[config.mk]
export PLATFORM = asap7
export DESIGN_NAME = udp_tx_arbiter
export DESIGN_NICKNAME = d
export VERILOG_FILES = /design/src/rtl/udp_tx_arbiter.sv
export SDC_FILE = /design/constraint.sdc
export NUM_CORES = 1
export LEC_CHECK = 0
export CORE_AREA = 2.5 2.5 20.2 20.4
export CORNER = TC
export DETAILED_ROUTE_END_ITERATION = 16
export DIE_AREA = 0 0 22.7 22.9
export DONT_BUFFER_PORTS = 1
export GPL_ROUTABILITY_DRIVEN = 0
export GPL_TIMING_DRIVEN = 0
export PLACE_DENSITY = 0.67
export SLEW_MARGIN = 30
export SYNTH_ARGS = -nofsm -noshare
export SYNTH_HDL_FRONTEND = slang
export SYNTH_SLANG_ARGS = --single-unit
[constraint.sdc]
# times in ps, capacitances in fF
create_clock -name clk -period 295 [get_ports clk]
set_input_delay 14.75 -clock clk [delete_from_list [all_inputs] [get_ports clk]]
set_output_delay 14.75 -clock clk [all_outputs]
set_load 3 [all_outputs]
[src/rtl/udp_tx_arbiter.sv]
// ---------------------------------------------------------------------------
// udp_tx_arbiter
//
// Shares one UDP transmitter between NUM_REQ requesters. A round-robin
// arbiter picks a winner in IDLE, captures its payload and addressing, fires
// a single-cycle send strobe, then follows the transmitter's ready line
// through busy and back to idle. Each requester sees an ack when its payload
// is captured, a done when its frame has gone out, or an err when the
// transmitter never went busy after the strobe.
//
// Ports
//   clk          system clock
//   reset        synchronous reset, active-low
//   req          per-requester level request, held until ack
//   req_data     flattened payloads, requester i at [i*DATA_BYTES*8 +: DATA_BYTES*8]
//   req_ip_info  per-requester addressing
//   ack          one-cycle pulse: request accepted, payload captured
//   done         one-cycle pulse: frame transmission finished
//   err          one-cycle pulse: transmitter never went busy
//   tx_data      payload presented to the transmitter
//   tx_ip_info   addressing presented to the transmitter
//   tx_send      one-cycle send strobe
//   tx_ready     transmitter idle indicator
//   busy         high whenever the arbiter is not idle
//   grant_id     index of the current or most recent grant
// ---------------------------------------------------------------------------
package udp_tx_arbiter_pkg;

   typedef struct packed {
      logic [31:0] dst_ip;
      logic [15:0] src_port;
      logic [15:0] dst_port;
   } IPInfo;

endpackage

module udp_tx_arbiter
   import udp_tx_arbiter_pkg::*;
#(
   parameter int NUM_REQ       = 4,
   parameter int DATA_BYTES    = 8,
   parameter int START_TIMEOUT = 16
) (
   input  logic                            clk,
   input  logic                            reset,
   input  logic [NUM_REQ-1:0]              req,
   input  logic [NUM_REQ*DATA_BYTES*8-1:0] req_data,
   input  IPInfo                           req_ip_info [NUM_REQ],
   output logic [NUM_REQ-1:0]              ack,
   output logic [NUM_REQ-1:0]              done,
   output logic [NUM_REQ-1:0]              err,
   output logic [DATA_BYTES*8-1:0]         tx_data,
   output IPInfo                           tx_ip_info,
   output logic                            tx_send,
   input  logic                            tx_ready,
   output logic                            busy,
   output logic [$clog2(NUM_REQ)-1:0]      grant_id
);

   localparam int DW    = DATA_BYTES * 8;
   localparam int ID_W  = $clog2(NUM_REQ);
   localparam int SUM_W = ID_W + 1;
   localparam int CNT_W = $clog2(START_TIMEOUT);

   localparam logic [ID_W-1:0]  LAST_ID  = ID_W'(NUM_REQ - 1);
   localparam logic [CNT_W-1:0] CNT_LAST = CNT_W'(START_TIMEOUT - 1);

   typedef enum logic [1:0] {
      IDLE,
      LAUNCH,
      WAIT_BUSY,
      WAIT_DONE
   } state_t;

   state_t            state, state_next;
   logic [ID_W-1:0]   rr_ptr, rr_ptr_next;
   logic [CNT_W-1:0]  cnt, cnt_next;

   logic              win_valid;
   logic [ID_W-1:0]   winner;
   logic [SUM_W-1:0]  scan_sum;
   logic [ID_W-1:0]   scan_id;
   logic [ID_W-1:0]   grant_succ;
   logic [DW-1:0]     req_slice [NUM_REQ];

   logic [NUM_REQ-1:0] ack_next, done_next, err_next;
   logic [DW-1:0]      tx_data_next;
   IPInfo              tx_ip_info_next;
   logic               tx_send_next;
   logic               busy_next;
   logic [ID_W-1:0]    grant_id_next;

   // Unflatten the payload bus so the winner can be selected by index.
   always_comb begin
      for (int i = 0; i < NUM_REQ; i++) begin
         req_slice[i] = req_data[i*DW +: DW];
      end
   end

   // Round-robin search: first asserted request starting at rr_ptr, wrapping
   // modulo NUM_REQ (which need not be a power of two).
   // NOTE: every variable written in a combinational block gets a default at
   // the top, so no path leaves it unassigned and no latch is inferred.
   always_comb begin
      win_valid = 1'b0;
      winner    = '0;
      scan_sum  = '0;
      scan_id   = '0;
      for (int i = 0; i < NUM_REQ; i++) begin
         scan_sum = {1'b0, rr_ptr} + SUM_W'(i);
         if (scan_sum >= SUM_W'(NUM_REQ)) begin
            scan_sum = scan_sum - SUM_W'(NUM_REQ);
         end
         scan_id = scan_sum[ID_W-1:0];
         if (!win_valid && req[scan_id]) begin
            win_valid = 1'b1;
            winner    = scan_id;
         end
      end
   end

   // Pointer value that puts the just-served requester at lowest priority.
   assign grant_succ = (grant_id == LAST_ID) ? '0 : grant_id + ID_W'(1);

   // State register.
   // NOTE: sequential state uses non-blocking assignments so every register
   // samples the pre-edge values regardless of block ordering.
   always_ff @(posedge clk) begin
      if (!reset) begin
         state <= IDLE;
      end else begin
         state <= state_next;
      end
   end

   // Next-state logic.
   always_comb begin
      state_next = state;
      case (state)
         IDLE: begin
            // A transmitter still busy (e.g. from before a reset) is waited out.
            if (tx_ready && win_valid) state_next = LAUNCH;
         end
         LAUNCH: begin
            state_next = WAIT_BUSY;
         end
         WAIT_BUSY: begin
            if (!tx_ready)             state_next = WAIT_DONE;
            else if (cnt == CNT_LAST)  state_next = IDLE;
         end
         WAIT_DONE: begin
            if (tx_ready) state_next = IDLE;
         end
         default: state_next = IDLE;
      endcase
   end

   // Next values of the registered outputs and datapath.
   always_comb begin
      ack_next        = '0;
      done_next       = '0;
      err_next        = '0;
      tx_send_next    = 1'b0;
      busy_next       = (state_next != IDLE);
      grant_id_next   = grant_id;
      tx_data_next    = tx_data;
      tx_ip_info_next = tx_ip_info;
      rr_ptr_next     = rr_ptr;
      cnt_next        = cnt;
      case (state)
         IDLE: begin
            if (tx_ready && win_valid) begin
               grant_id_next    = winner;
               tx_data_next     = req_slice[winner];
               tx_ip_info_next  = req_ip_info[winner];
               ack_next[winner] = 1'b1;
            end
         end
         LAUNCH: begin
            // Payload was captured on the grant edge, so it has been stable
            // for a full cycle when the strobe rises.
            tx_send_next = 1'b1;
            cnt_next     = '0;
         end
         WAIT_BUSY: begin
            if (tx_ready) begin
               if (cnt == CNT_LAST) begin
                  err_next[grant_id] = 1'b1;
                  rr_ptr_next        = grant_succ;
                  cnt_next           = '0;
               end else begin
                  cnt_next = cnt + CNT_W'(1);
               end
            end
         end
         WAIT_DONE: begin
            if (tx_ready) begin
               done_next[grant_id] = 1'b1;
               rr_ptr_next         = grant_succ;
            end
         end
         default: ;
      endcase
   end

   // Registered outputs and datapath. Reset abandons any frame silently.
   always_ff @(posedge clk) begin
      if (!reset) begin
         ack        <= '0;
         done       <= '0;
         err        <= '0;
         tx_send    <= 1'b0;
         busy       <= 1'b0;
         grant_id   <= '0;
         tx_data    <= '0;
         tx_ip_info <= '0;
         rr_ptr     <= '0;
         cnt        <= '0;
      end else begin
         ack        <= ack_next;
         done       <= done_next;
         err        <= err_next;
         tx_send    <= tx_send_next;
         busy       <= busy_next;
         grant_id   <= grant_id_next;
         tx_data    <= tx_data_next;
         tx_ip_info <= tx_ip_info_next;
         rr_ptr     <= rr_ptr_next;
         cnt        <= cnt_next;
      end
   end

endmodule

==> results.py, run 1 <==
metrics = {
    "status": {
        "status": "complete, but fails checks",
        "violations": "negative hold slack",
    },
    "cts": {
        "clk_latency_ps": 87,
        "clock_sinks": 152,
        "cts_made_buffers": 17,
        "cts.path.max_buffers": 2,
        "cts_max_level": 4,
        "cts-root-buf": "BUFx4",
        "clkTransAtPathRegs_ps": 17,
        "cts_tree": "done",
    },
    "timing": {
        "hold_ws_ps": -23.0,
        "slew_headroom_pct": 72.2,
        "clock_skew_ps": 5.00,
        "worst_pin_slew_ps": 88.9,
        "rsz0062_at_grt": "yes",
        "min_period_over_period_pct": 99.3,
        "report.final.slew_viol_count": 0,
        "finalSetupViolCount": 0,
        "clock.fmax_mhz": 3410,
        "period_needed_ps": 293,
        "setup_ws_ps": 2.06,
        "final_hold_viol_count": 128,
    },
    "critical_path": {
        "cp_num_buf_inv": 4,
        "cp_top_family": "compound AO/OA/AOI/OAI gates",
        "path_cells": "BUFx6f -> INVx6 -> AO21x1 -> OA211x2 -> BUFx2 -> AO221x1 -> BUFx2 -> OA21x2",
        "crit_path_end_kind": "flip-flop",
        "timing.rr.end": "tx_ip_info[53]",
        "timing.rr.start": "rr_ptr[1]",
        "path_class": "flip-flop to flip-flop",
        "reg2reg_depth": 8,
        "cp.required_ps": 376,
        "crit_path_top_delay_cell": "DFFHQNx1",
        "arrival_ps": 374,
        "critPathMaxFanout": 10,
        "reg2reg_setup_slack_ps": 2,
        "startpoint_type": "flip-flop",
        "critPathMaxStageDelay_ps": 54,
        "crit_top_cell": "BUFx2",
    },
    "routing": {
        "wl_per_cell_um": 3.97,
        "dr.pass1.iters": 5,
        "routed_via_density": 9.06,
        "drtIter0Drc": 897,
        "drc_errors": 0,
        "ant_nets": 0,
        "via_count": 19500,
        "wirelength_um": 8540,
    },
    "layout": {
        "drive_gt1_share_pct": 76.2,
        "synthToLayoutAreaGrowth_pct": 36.1,
        "nNetsFinal": 2529,
        "layout_commonest_cell": "BUFx2",
        "post-route-util_pct": 71.7,
        "stdcell_area_um2": 222,
        "layout_common_cells": "BUFx2, OA21x2, OA211x2",
        "diodes": 0,
    },
    "power": {
        "clockPowerShare_pct": 30.6,
        "swShare_pct": 29.8,
        "powerDensity_nw_per_um2": 10200,
        "p_leak_nw": 208,
        "switchingPower_w": 0.000675,
        "power_w": 0.00226,
        "p_int_w": 0.00159,
        "combPwrFrac_pct": 37.6,
        "ir_worst_vdd_v": 0.00402,
        "seqPwrFrac_pct": 31.8,
    },
    "hold_path": {
        "hp-start": "req_ip_info[102]",
        "hp-class": "input pin to flip-flop",
        "min_path_cells": 3,
        "min_to": "tx_ip_info[38]",
    },
    "die": {
        "chipWidth_um": 22.7,
        "rows": 65,
        "fp.coreArea_um2": 310,
        "die_area_um2": 520,
        "initial_core_util_pct": 52.7,
        "die_h_um": 22.9,
        "pin_count": 663,
    },
    "global_routing": {
        "grt_overflow_total": 0,
        "grt_pass1_vias": 14300,
        "grt.total_usage_pct": 16.8,
        "grt_max_degree": 17,
        "grt_pass1_wl_um": 10200,
    },
    "yosys": {
        "synth_ff_type": "DFFHQNx1",
        "synth_cell_types": 30,
        "syn-num-nets": 1850,
        "ys_ff_latch": 152,
        "synthCells": 1331,
        "mappedNetlistArea_um2": 163,
        "async_flop_share_pct": 0,
        "yosys_warnings": 1,
        "ys_seq_area_share_pct": 27.1,
        "synth.avg_cell_area_um2": 0.123,
    },
    "flow_run": {
        "drv_cap": 0,
    },
    "place": {
        "pre_cts_ws_ps": 6.59,
        "port_buffers": 0,
        "hpwl_um": 6080,
        "detailed_place.area_um2": 167,
    },
}
[how the worst max path moves through the flow]
stage                     startpoint        endpoint  slack, ps  cells after the start
after floorplan            rr_ptr[1]      tx_data[0]         38                      8
after global placement     rr_ptr[0]   tx_ip_info[1]          8                      8
after detailed placement   rr_ptr[1]  tx_ip_info[10]          7                      8
after CTS                  rr_ptr[1]  tx_ip_info[10]       0.05                      8
after global routing       rr_ptr[1]  tx_ip_info[53]         -5                      8
final                      rr_ptr[1]  tx_ip_info[53]          2                      8
[what timing repair did]
item / 4_1_cts / 5_1_grt
endpoints found under the setup margin: 0 / 83
hold buffers: 299 / 360
resized for setup: 0 / 30
setup buffers: 0 / 2
endpoints found under the hold margin: 149 / 128
[power groups by stage]
stage	Clock, W	Sequential (W)	Combinational [W]
6_report	0.000693	0.000719	0.000851
4_1_cts	0.000693	0.000718	0.000746
5_1_grt	0.000711	0.000721	0.000871
3_3_place_gp	0	0.000737	0.000662
2_1_floorplan	0	0.000736	0.000580
3_5_place_dp	0	0.000738	0.000664
[Yosys cell counts, drive strengths merged (4+ instances only)]
cell	number	area [um^2]
AND2	6	0.583
AND3	16	1.40
AO21	7	0.612
AO221	129	18.8
BUF	175	16.0
DFFHQN	152	44.3
INV	155	6.84
NAND2	9	0.904
NOR2	4	0.350
OA21	394	40.2
OA211	266	31.0
OAI21	4	0.467
[state kept, by name (all words and copies together) (netlist names)]
| signal | count |
|---|---|
| rr_ptr | 2 |
| busy | 1 |
| ack | 4 |
| grant_id | 2 |
| err | 4 |
| tx_send | 1 |
| cnt | 4 |
| tx_data | 64 |
| state | 2 |
| done | 4 |
| tx_ip_info | 64 |
[cells by family after synthesis]
logic type      synth area share (%)
compound gates                  56.2
xor+xnor                      0.0982
flops                           27.1
simple gates                    2.57
buf+inv                         14.0
[layout make-up]
cell class | count | area, um^2
Buffer | 175 | 16.5
Clock buffer | 24 | 5.88
Clock inverter | 6 | 0.467
Fill cell | 1385 | 87.7
Inverter | 155 | 6.87
Multi-Input combinational cell | 849 | 96.1
Sequential cell | 152 | 44.3
Tap cell | 130 | 3.79
Timing Repair Buffer | 660 | 48.2
[layer usage]
layer	vias up	wire [um]	track usage, %
M7	-	1	0
M6	2	16	0
M5	28	1140	13.6
M4	737	1910	14.0
M3	2967	3400	27.6
M2	9360	2070	29.2
M1	6389	-	-
[worst min-delay path, cell delays in order]
cell,delay (ps)
BUFx2,16
AO221x1,25
OA21x2,23
[stage by stage]
step                      cells  setup TNS, ps
after global placement     1461              0
after global routing       2151          -31.3
final                      2151              0
after floorplan            1331              0
after detailed placement   1461              0
after CTS                  1790              0
Power figures use the tool's default switching activity.
==> inputs of run 2 (changes only) <==
CORE_AREA = default   (was 2.5 2.5 20.2 20.4)
CORE_MARGIN = 2.5   (was default)
CORE_UTILIZATION = 30   (was default)
DIE_AREA = default   (was 0 0 22.7 22.9)
PLACE_DENSITY = 0.43   (was 0.67)
==> run 2 against run 1 <==
Effect of this change: the run still ends with negative hold slack unresolved; first-iteration DRC count decreased by 31%; worst setup slack got worse by 0.62 ps; maximum frequency down 0.21%; cell area up 3.4%; wire length rose by 2.1%; largest cell class unchanged; largest power group unchanged.
==> results.py, run 2 (synthesized netlist as in run 1, its figures left out) <==
metrics = {
    "timing": {
        "min_period_over_period_pct": 99.5,
        "finalSetupViolCount": 0,
        "setup_ws_ps": 1.44,
        "report.final.slew_viol_count": 0,
        "hold_ws_ps": -18.3,
        "period_needed_ps": 294,
        "rsz0062_at_grt": "yes",
        "slew_headroom_pct": 79.2,
        "clock.fmax_mhz": 3410,
        "worst_pin_slew_ps": 66.5,
        "clock_skew_ps": 7.38,
        "final_hold_viol_count": 126,
    },
    "die": {
        "initial_core_util_pct": 30.6,
        "die_h_um": 28.3,
        "rows": 85,
        "fp.coreArea_um2": 534,
        "die_area_um2": 803,
        "pin_count": 663,
        "chipWidth_um": 28.3,
    },
    "cts": {
        "cts_tree": "done",
        "clock_sinks": 152,
        "cts-root-buf": "BUFx8",
        "cts_max_level": 4,
        "cts_made_buffers": 17,
        "cts.path.max_buffers": 2,
        "clkTransAtPathRegs_ps": 15,
        "clk_latency_ps": 83,
    },
    "routing": {
        "dr_wl_m4_um": 1430,
        "drtIter0Drc": 621,
        "via_count": 18600,
        "routed_via_density": 8.37,
        "routed-wl-m3_um": 3530,
        "drc_errors": 0,
        "dr.pass1.iters": 5,
        "wl_m2_um": 2730,
        "wirelength_um": 8720,
        "ant_nets": 0,
        "wl_per_cell_um": 3.92,
    },
    "layout": {
        "drive_gt1_share_pct": 76.6,
        "layout_common_cells": "BUFx2, OA21x2, OA211x2",
        "nNetsFinal": 2561,
        "stdcell_area_um2": 230,
        "top_regs": "tx_data x64, tx_ip_info x64",
        "synthToLayoutAreaGrowth_pct": 40.7,
        "layout_commonest_cell": "BUFx2",
        "diodes": 0,
    },
    "global_routing": {
        "grt.total_usage_pct": 11.7,
        "grt_overflow_total": 0,
        "grt_max_degree": 17,
        "grt_pass1_wl_um": 10800,
        "grt_pass1_vias": 14200,
    },
    "critical_path": {
        "timing.rr.end": "tx_data[51]",
        "critPathMaxFanout": 10,
        "timing.rr.start": "rr_ptr[0]",
        "crit_path_end_kind": "flip-flop",
        "cp.required_ps": 369,
        "reg2reg_setup_slack_ps": 1,
        "arrival_ps": 367,
        "path_class": "flip-flop to flip-flop",
        "startpoint_type": "flip-flop",
        "reg2reg_depth": 8,
    },
    "place": {
        "port_buffers": 0,
        "pre_cts_ws_ps": -14.3,
        "detailed_place.area_um2": 168,
        "hpwl_um": 6390,
    },
    "power": {
        "powerDensity_nw_per_um2": 10300,
        "power_w": 0.00237,
        "p_leak_nw": 219,
        "ir_worst_vdd_v": 0.00345,
    },
    "status": {
        "violations": "negative hold slack",
        "status": "complete, but fails checks",
    },
    "hold_path": {
        "min_path_cells": 3,
        "hp-class": "input pin to flip-flop",
        "hp-start": "req_data[145]",
        "min_to": "tx_data[17]",
    },
    "flow_run": {
        "drv_cap": 0,
    },
}
-- run 2: metal layers --
layer / vias up / track usage, %
M2: 9666 / 22.1
M5: 12 / 8.38
M1: 6455 / -
M6: 8 / 0
M3: 1957 / 19.7
M4: 523 / 8.18
M7: - / 0
-- run 2: metrics by stage --
step	setup TNS [ps]	instances	utilization, %
after global routing	-207	2225	43.0
after global placement	-411	1501	31.5
after floorplan	0	1331	-
after detailed placement	-437	1501	31.5
after CTS	-7.96	1848	37.4
final	0	2225	43.0
-- run 2: worst max-delay path, cell delays in order, from the launching register on --
cell and delay, ps:
DFFHQNx1 54, BUFx6f 25, NAND2x2 11, OA211x2 42
BUFx6f 27, BUFx6f 30, OA211x2 31, OA21x2 28
OA21x2 24
-- run 2: repair_timing --
| item | CTS | global route |
|---|---|---|
| setup endpoints to repair | 81 | 112 |
| resized for setup | 24 | 58 |
| pin swaps | 3 | 22 |
| setup buffers | 5 | 2 |
| endpoints found under the hold margin | 146 | 129 |
| hold buffers | 309 | 372 |
| gates cloned | 1 | 5 |
-- run 2: how the worst max path moves through the flow --
stage / slack, ps / endpoint / start
2_1_floorplan: 38 / tx_data[0] / rr_ptr[1]
3_3_place_gp: -13 / tx_data[53] / rr_ptr[1]
3_5_place_dp: -14 / tx_data[46] / rr_ptr[1]
4_1_cts: -2 / tx_ip_info[10] / rr_ptr[1]
5_1_grt: -6 / tx_ip_info[10] / rr_ptr[1]
6_report: 1 / tx_data[51] / rr_ptr[0]
-- run 2: where the power goes --
group	total (W)	internal, W	switching, W	leakage [nW]
clock	0.000800	0.000476	0.000324	11.4
combinational	0.000850	0.000458	0.000392	173
sequential	0.000720	0.000704	0.0000165	34.2
-- run 2: area by class of cell --
class                           count  area [um^2]
Inverter                          155         6.87
Clock inverter                     13         1.91
Timing Repair Buffer              694         51.2
Buffer                            173         18.2
Clock buffer                       19         6.18
Sequential cell                   152         44.3
Multi-Input combinational cell    849         96.1
Fill cell                        2622          304
Tap cell                          170         4.96
==> inputs of run 3 (changes only) <==
CTS_BUF_LIST = BUFx4_ASAP7_75t_R BUFx8_ASAP7_75t_R   (was default)
==> run 3 against run 2 <==
Effect of this change: the flow now finishes without violations; count of clock-buffer cells in the layout shrank 2; sequential cell count is the same; largest cell class unchanged; sequential power shrank 0.7%; worst setup slack gained 0.28 ps; critical path type unchanged; register-to-register slack is essentially flat.
==> results.py, run 3 (synthesized netlist as in run 1, its figures left out) <==
metrics = {
    "status": {
        "status": "finished, final reports clean",
    },
    "layout": {
        "drive_gt1_share_pct": 76.6,
        "layout_commonest_cell": "BUFx2",
        "top_regs": "tx_data x64, tx_ip_info x64",
        "stdcell_area_um2": 226,
        "layout_common_cells": "BUFx2, OA21x2, OA211x2",
        "seqCellArea_um2": 44.3,
        "post-route-util_pct": 42.3,
        "fill_cells": 2573,
        "nNetsFinal": 2559,
        "multi_input_area_um2": 96.1,
        "final_cells": 2223,
        "synthToLayoutAreaGrowth_pct": 38.4,
        "diodes": 0,
    },
    "cts": {
        "cts_max_level": 4,
        "cts_tree": "done",
        "cts.path.max_buffers": 2,
        "cts_made_buffers": 17,
        "clkTransAtPathRegs_ps": 19,
        "clock_sinks": 152,
        "cts-root-buf": "BUFx8",
        "clk_latency_ps": 70,
    },
    "global_routing": {
        "grt_overflow_total": 0,
        "grt.total_usage_pct": 11.6,
        "grt_pass1_wl_um": 10800,
        "grt_pass1_vias": 14100,
        "grt_max_degree": 17,
    },
    "flow_run": {
        "drv_cap": 0,
    },
    "routing": {
        "dr_wl_m4_um": 1350,
        "ant_nets": 0,
        "drtIter0Drc": 617,
        "routed_via_density": 8.38,
        "wl_m2_um": 2770,
        "wirelength_um": 8670,
        "drc_errors": 0,
        "via_count": 18600,
        "dr.pass1.iters": 5,
        "routed-wl-m3_um": 3560,
        "wl_per_cell_um": 3.90,
    },
    "die": {
        "fp.coreArea_um2": 534,
        "pin_count": 663,
        "die_h_um": 28.3,
        "chipWidth_um": 28.3,
        "rows": 85,
        "initial_core_util_pct": 30.6,
        "die_area_um2": 803,
    },
    "critical_path": {
        "critPathMaxStageDelay_ps": 55,
        "crit_path_top_delay_cell": "DFFHQNx1",
        "path_cells": "BUFx6f -> INVx6 -> AO21x1 -> OA211x2 -> BUFx12f -> BUFx4f -> AO221x1 -> OA21x2",
        "startpoint_type": "flip-flop",
        "critPathMaxFanout": 14,
        "path_class": "flip-flop to flip-flop",
        "cp_num_buf_inv": 4,
        "cp.required_ps": 361,
        "crit_path_end_kind": "flip-flop",
        "cp_top_family": "compound AO/OA/AOI/OAI gates",
        "arrival_ps": 359,
    },
    "power": {
        "ir_worst_vdd_v": 0.00276,
        "powerDensity_nw_per_um2": 9180,
        "p_leak_nw": 211,
        "power_w": 0.00207,
    },
    "timing": {
        "tns_ps": 0,
        "slew_headroom_pct": 80.0,
        "worst_pin_slew_ps": 64.1,
        "report.final.slew_viol_count": 0,
        "clock.fmax_mhz": 3410,
        "period_needed_ps": 293,
        "finalSetupViolCount": 0,
        "min_period_over_period_pct": 99.4,
        "clock_skew_ps": 5.04,
        "rsz0062_at_grt": "yes",
        "final_hold_viol_count": 0,
    },
    "place": {
        "dp.cells": 1501,
        "port_buffers": 0,
        "detailed_place.area_um2": 168,
        "hpwl_um": 6390,
    },
    "hold_path": {
        "hp-class": "input pin to flip-flop",
    },
}
## run 3: path summary, 6_finish.rpt
check / from / end / slack, ps / cells past startpoint
setup / recovery: rr_ptr[1] / tx_data[7] / 2 / 8
hold / removal: req_ip_info[241] / tx_ip_info[49] / 5 / 3
setup reg to reg: rr_ptr[1] / tx_data[7] / 2 / 8
hold reg to reg: cnt[2] / cnt[2] / 74 / 2
## run 3: routing by layer
layer  global-route usage [%]  part of all wire [%]  vias up
M1                          -                     -     6451
M2                       22.1                    32     9694
M3                       19.5                    41     1932
M4                       8.15                    16      529
M5                       8.44                    11       10
M6                          0                 0.012        6
M7                          0                     0        -
## run 3: through the flow
stage,hold WS [ps],setup WS (ps)
2_1_floorplan,31.2,37.6
3_3_place_gp,33.7,-12.6
3_5_place_dp,33.7,-14.3
4_1_cts,-16.4,-1.86
5_1_grt,-3.49,-4.84
6_report,4.67,1.72
## run 3: cell type report
type / count / area share [%]
Clock inverter: 15 / 0.923
Buffer: 173 / 7.85
Multi-Input combinational cell: 849 / 42.5
Inverter: 155 / 3.04
Clock buffer: 17 / 1.32
Tap cell: 170 / 2.19
Timing Repair Buffer: 692 / 22.5
Sequential cell: 152 / 19.6
## run 3: where the power goes
group	total (W)	internal [W]	leakage [nW]	switching, W
sequential	0.000715	0.000699	34.2	0.0000165
clock	0.000506	0.000224	5.82	0.000282
combinational	0.000852	0.000458	171	0.000394
## run 3: what timing repair did
| action | 4_1_cts | 5_1_grt |
|---|---|---|
| hold endpoints to repair | 146 | 127 |
| setup buffers | 5 | 2 |
| pin swaps | 3 | 4 |
| gates resized for setup | 21 | 51 |
| gates cloned | 1 | 4 |
| hold buffers | 309 | 371 |
| setup endpoints to repair | 81 | 113 |
## run 3: worst reg2reg max path: stages, from the launching register on
cell	delay (ps)
DFFHQNx1	55
BUFx6f	25
INVx6	12
AO21x1	22
OA211x2	47
BUFx12f	33
BUFx4f	31
AO221x1	39
OA21x2	26
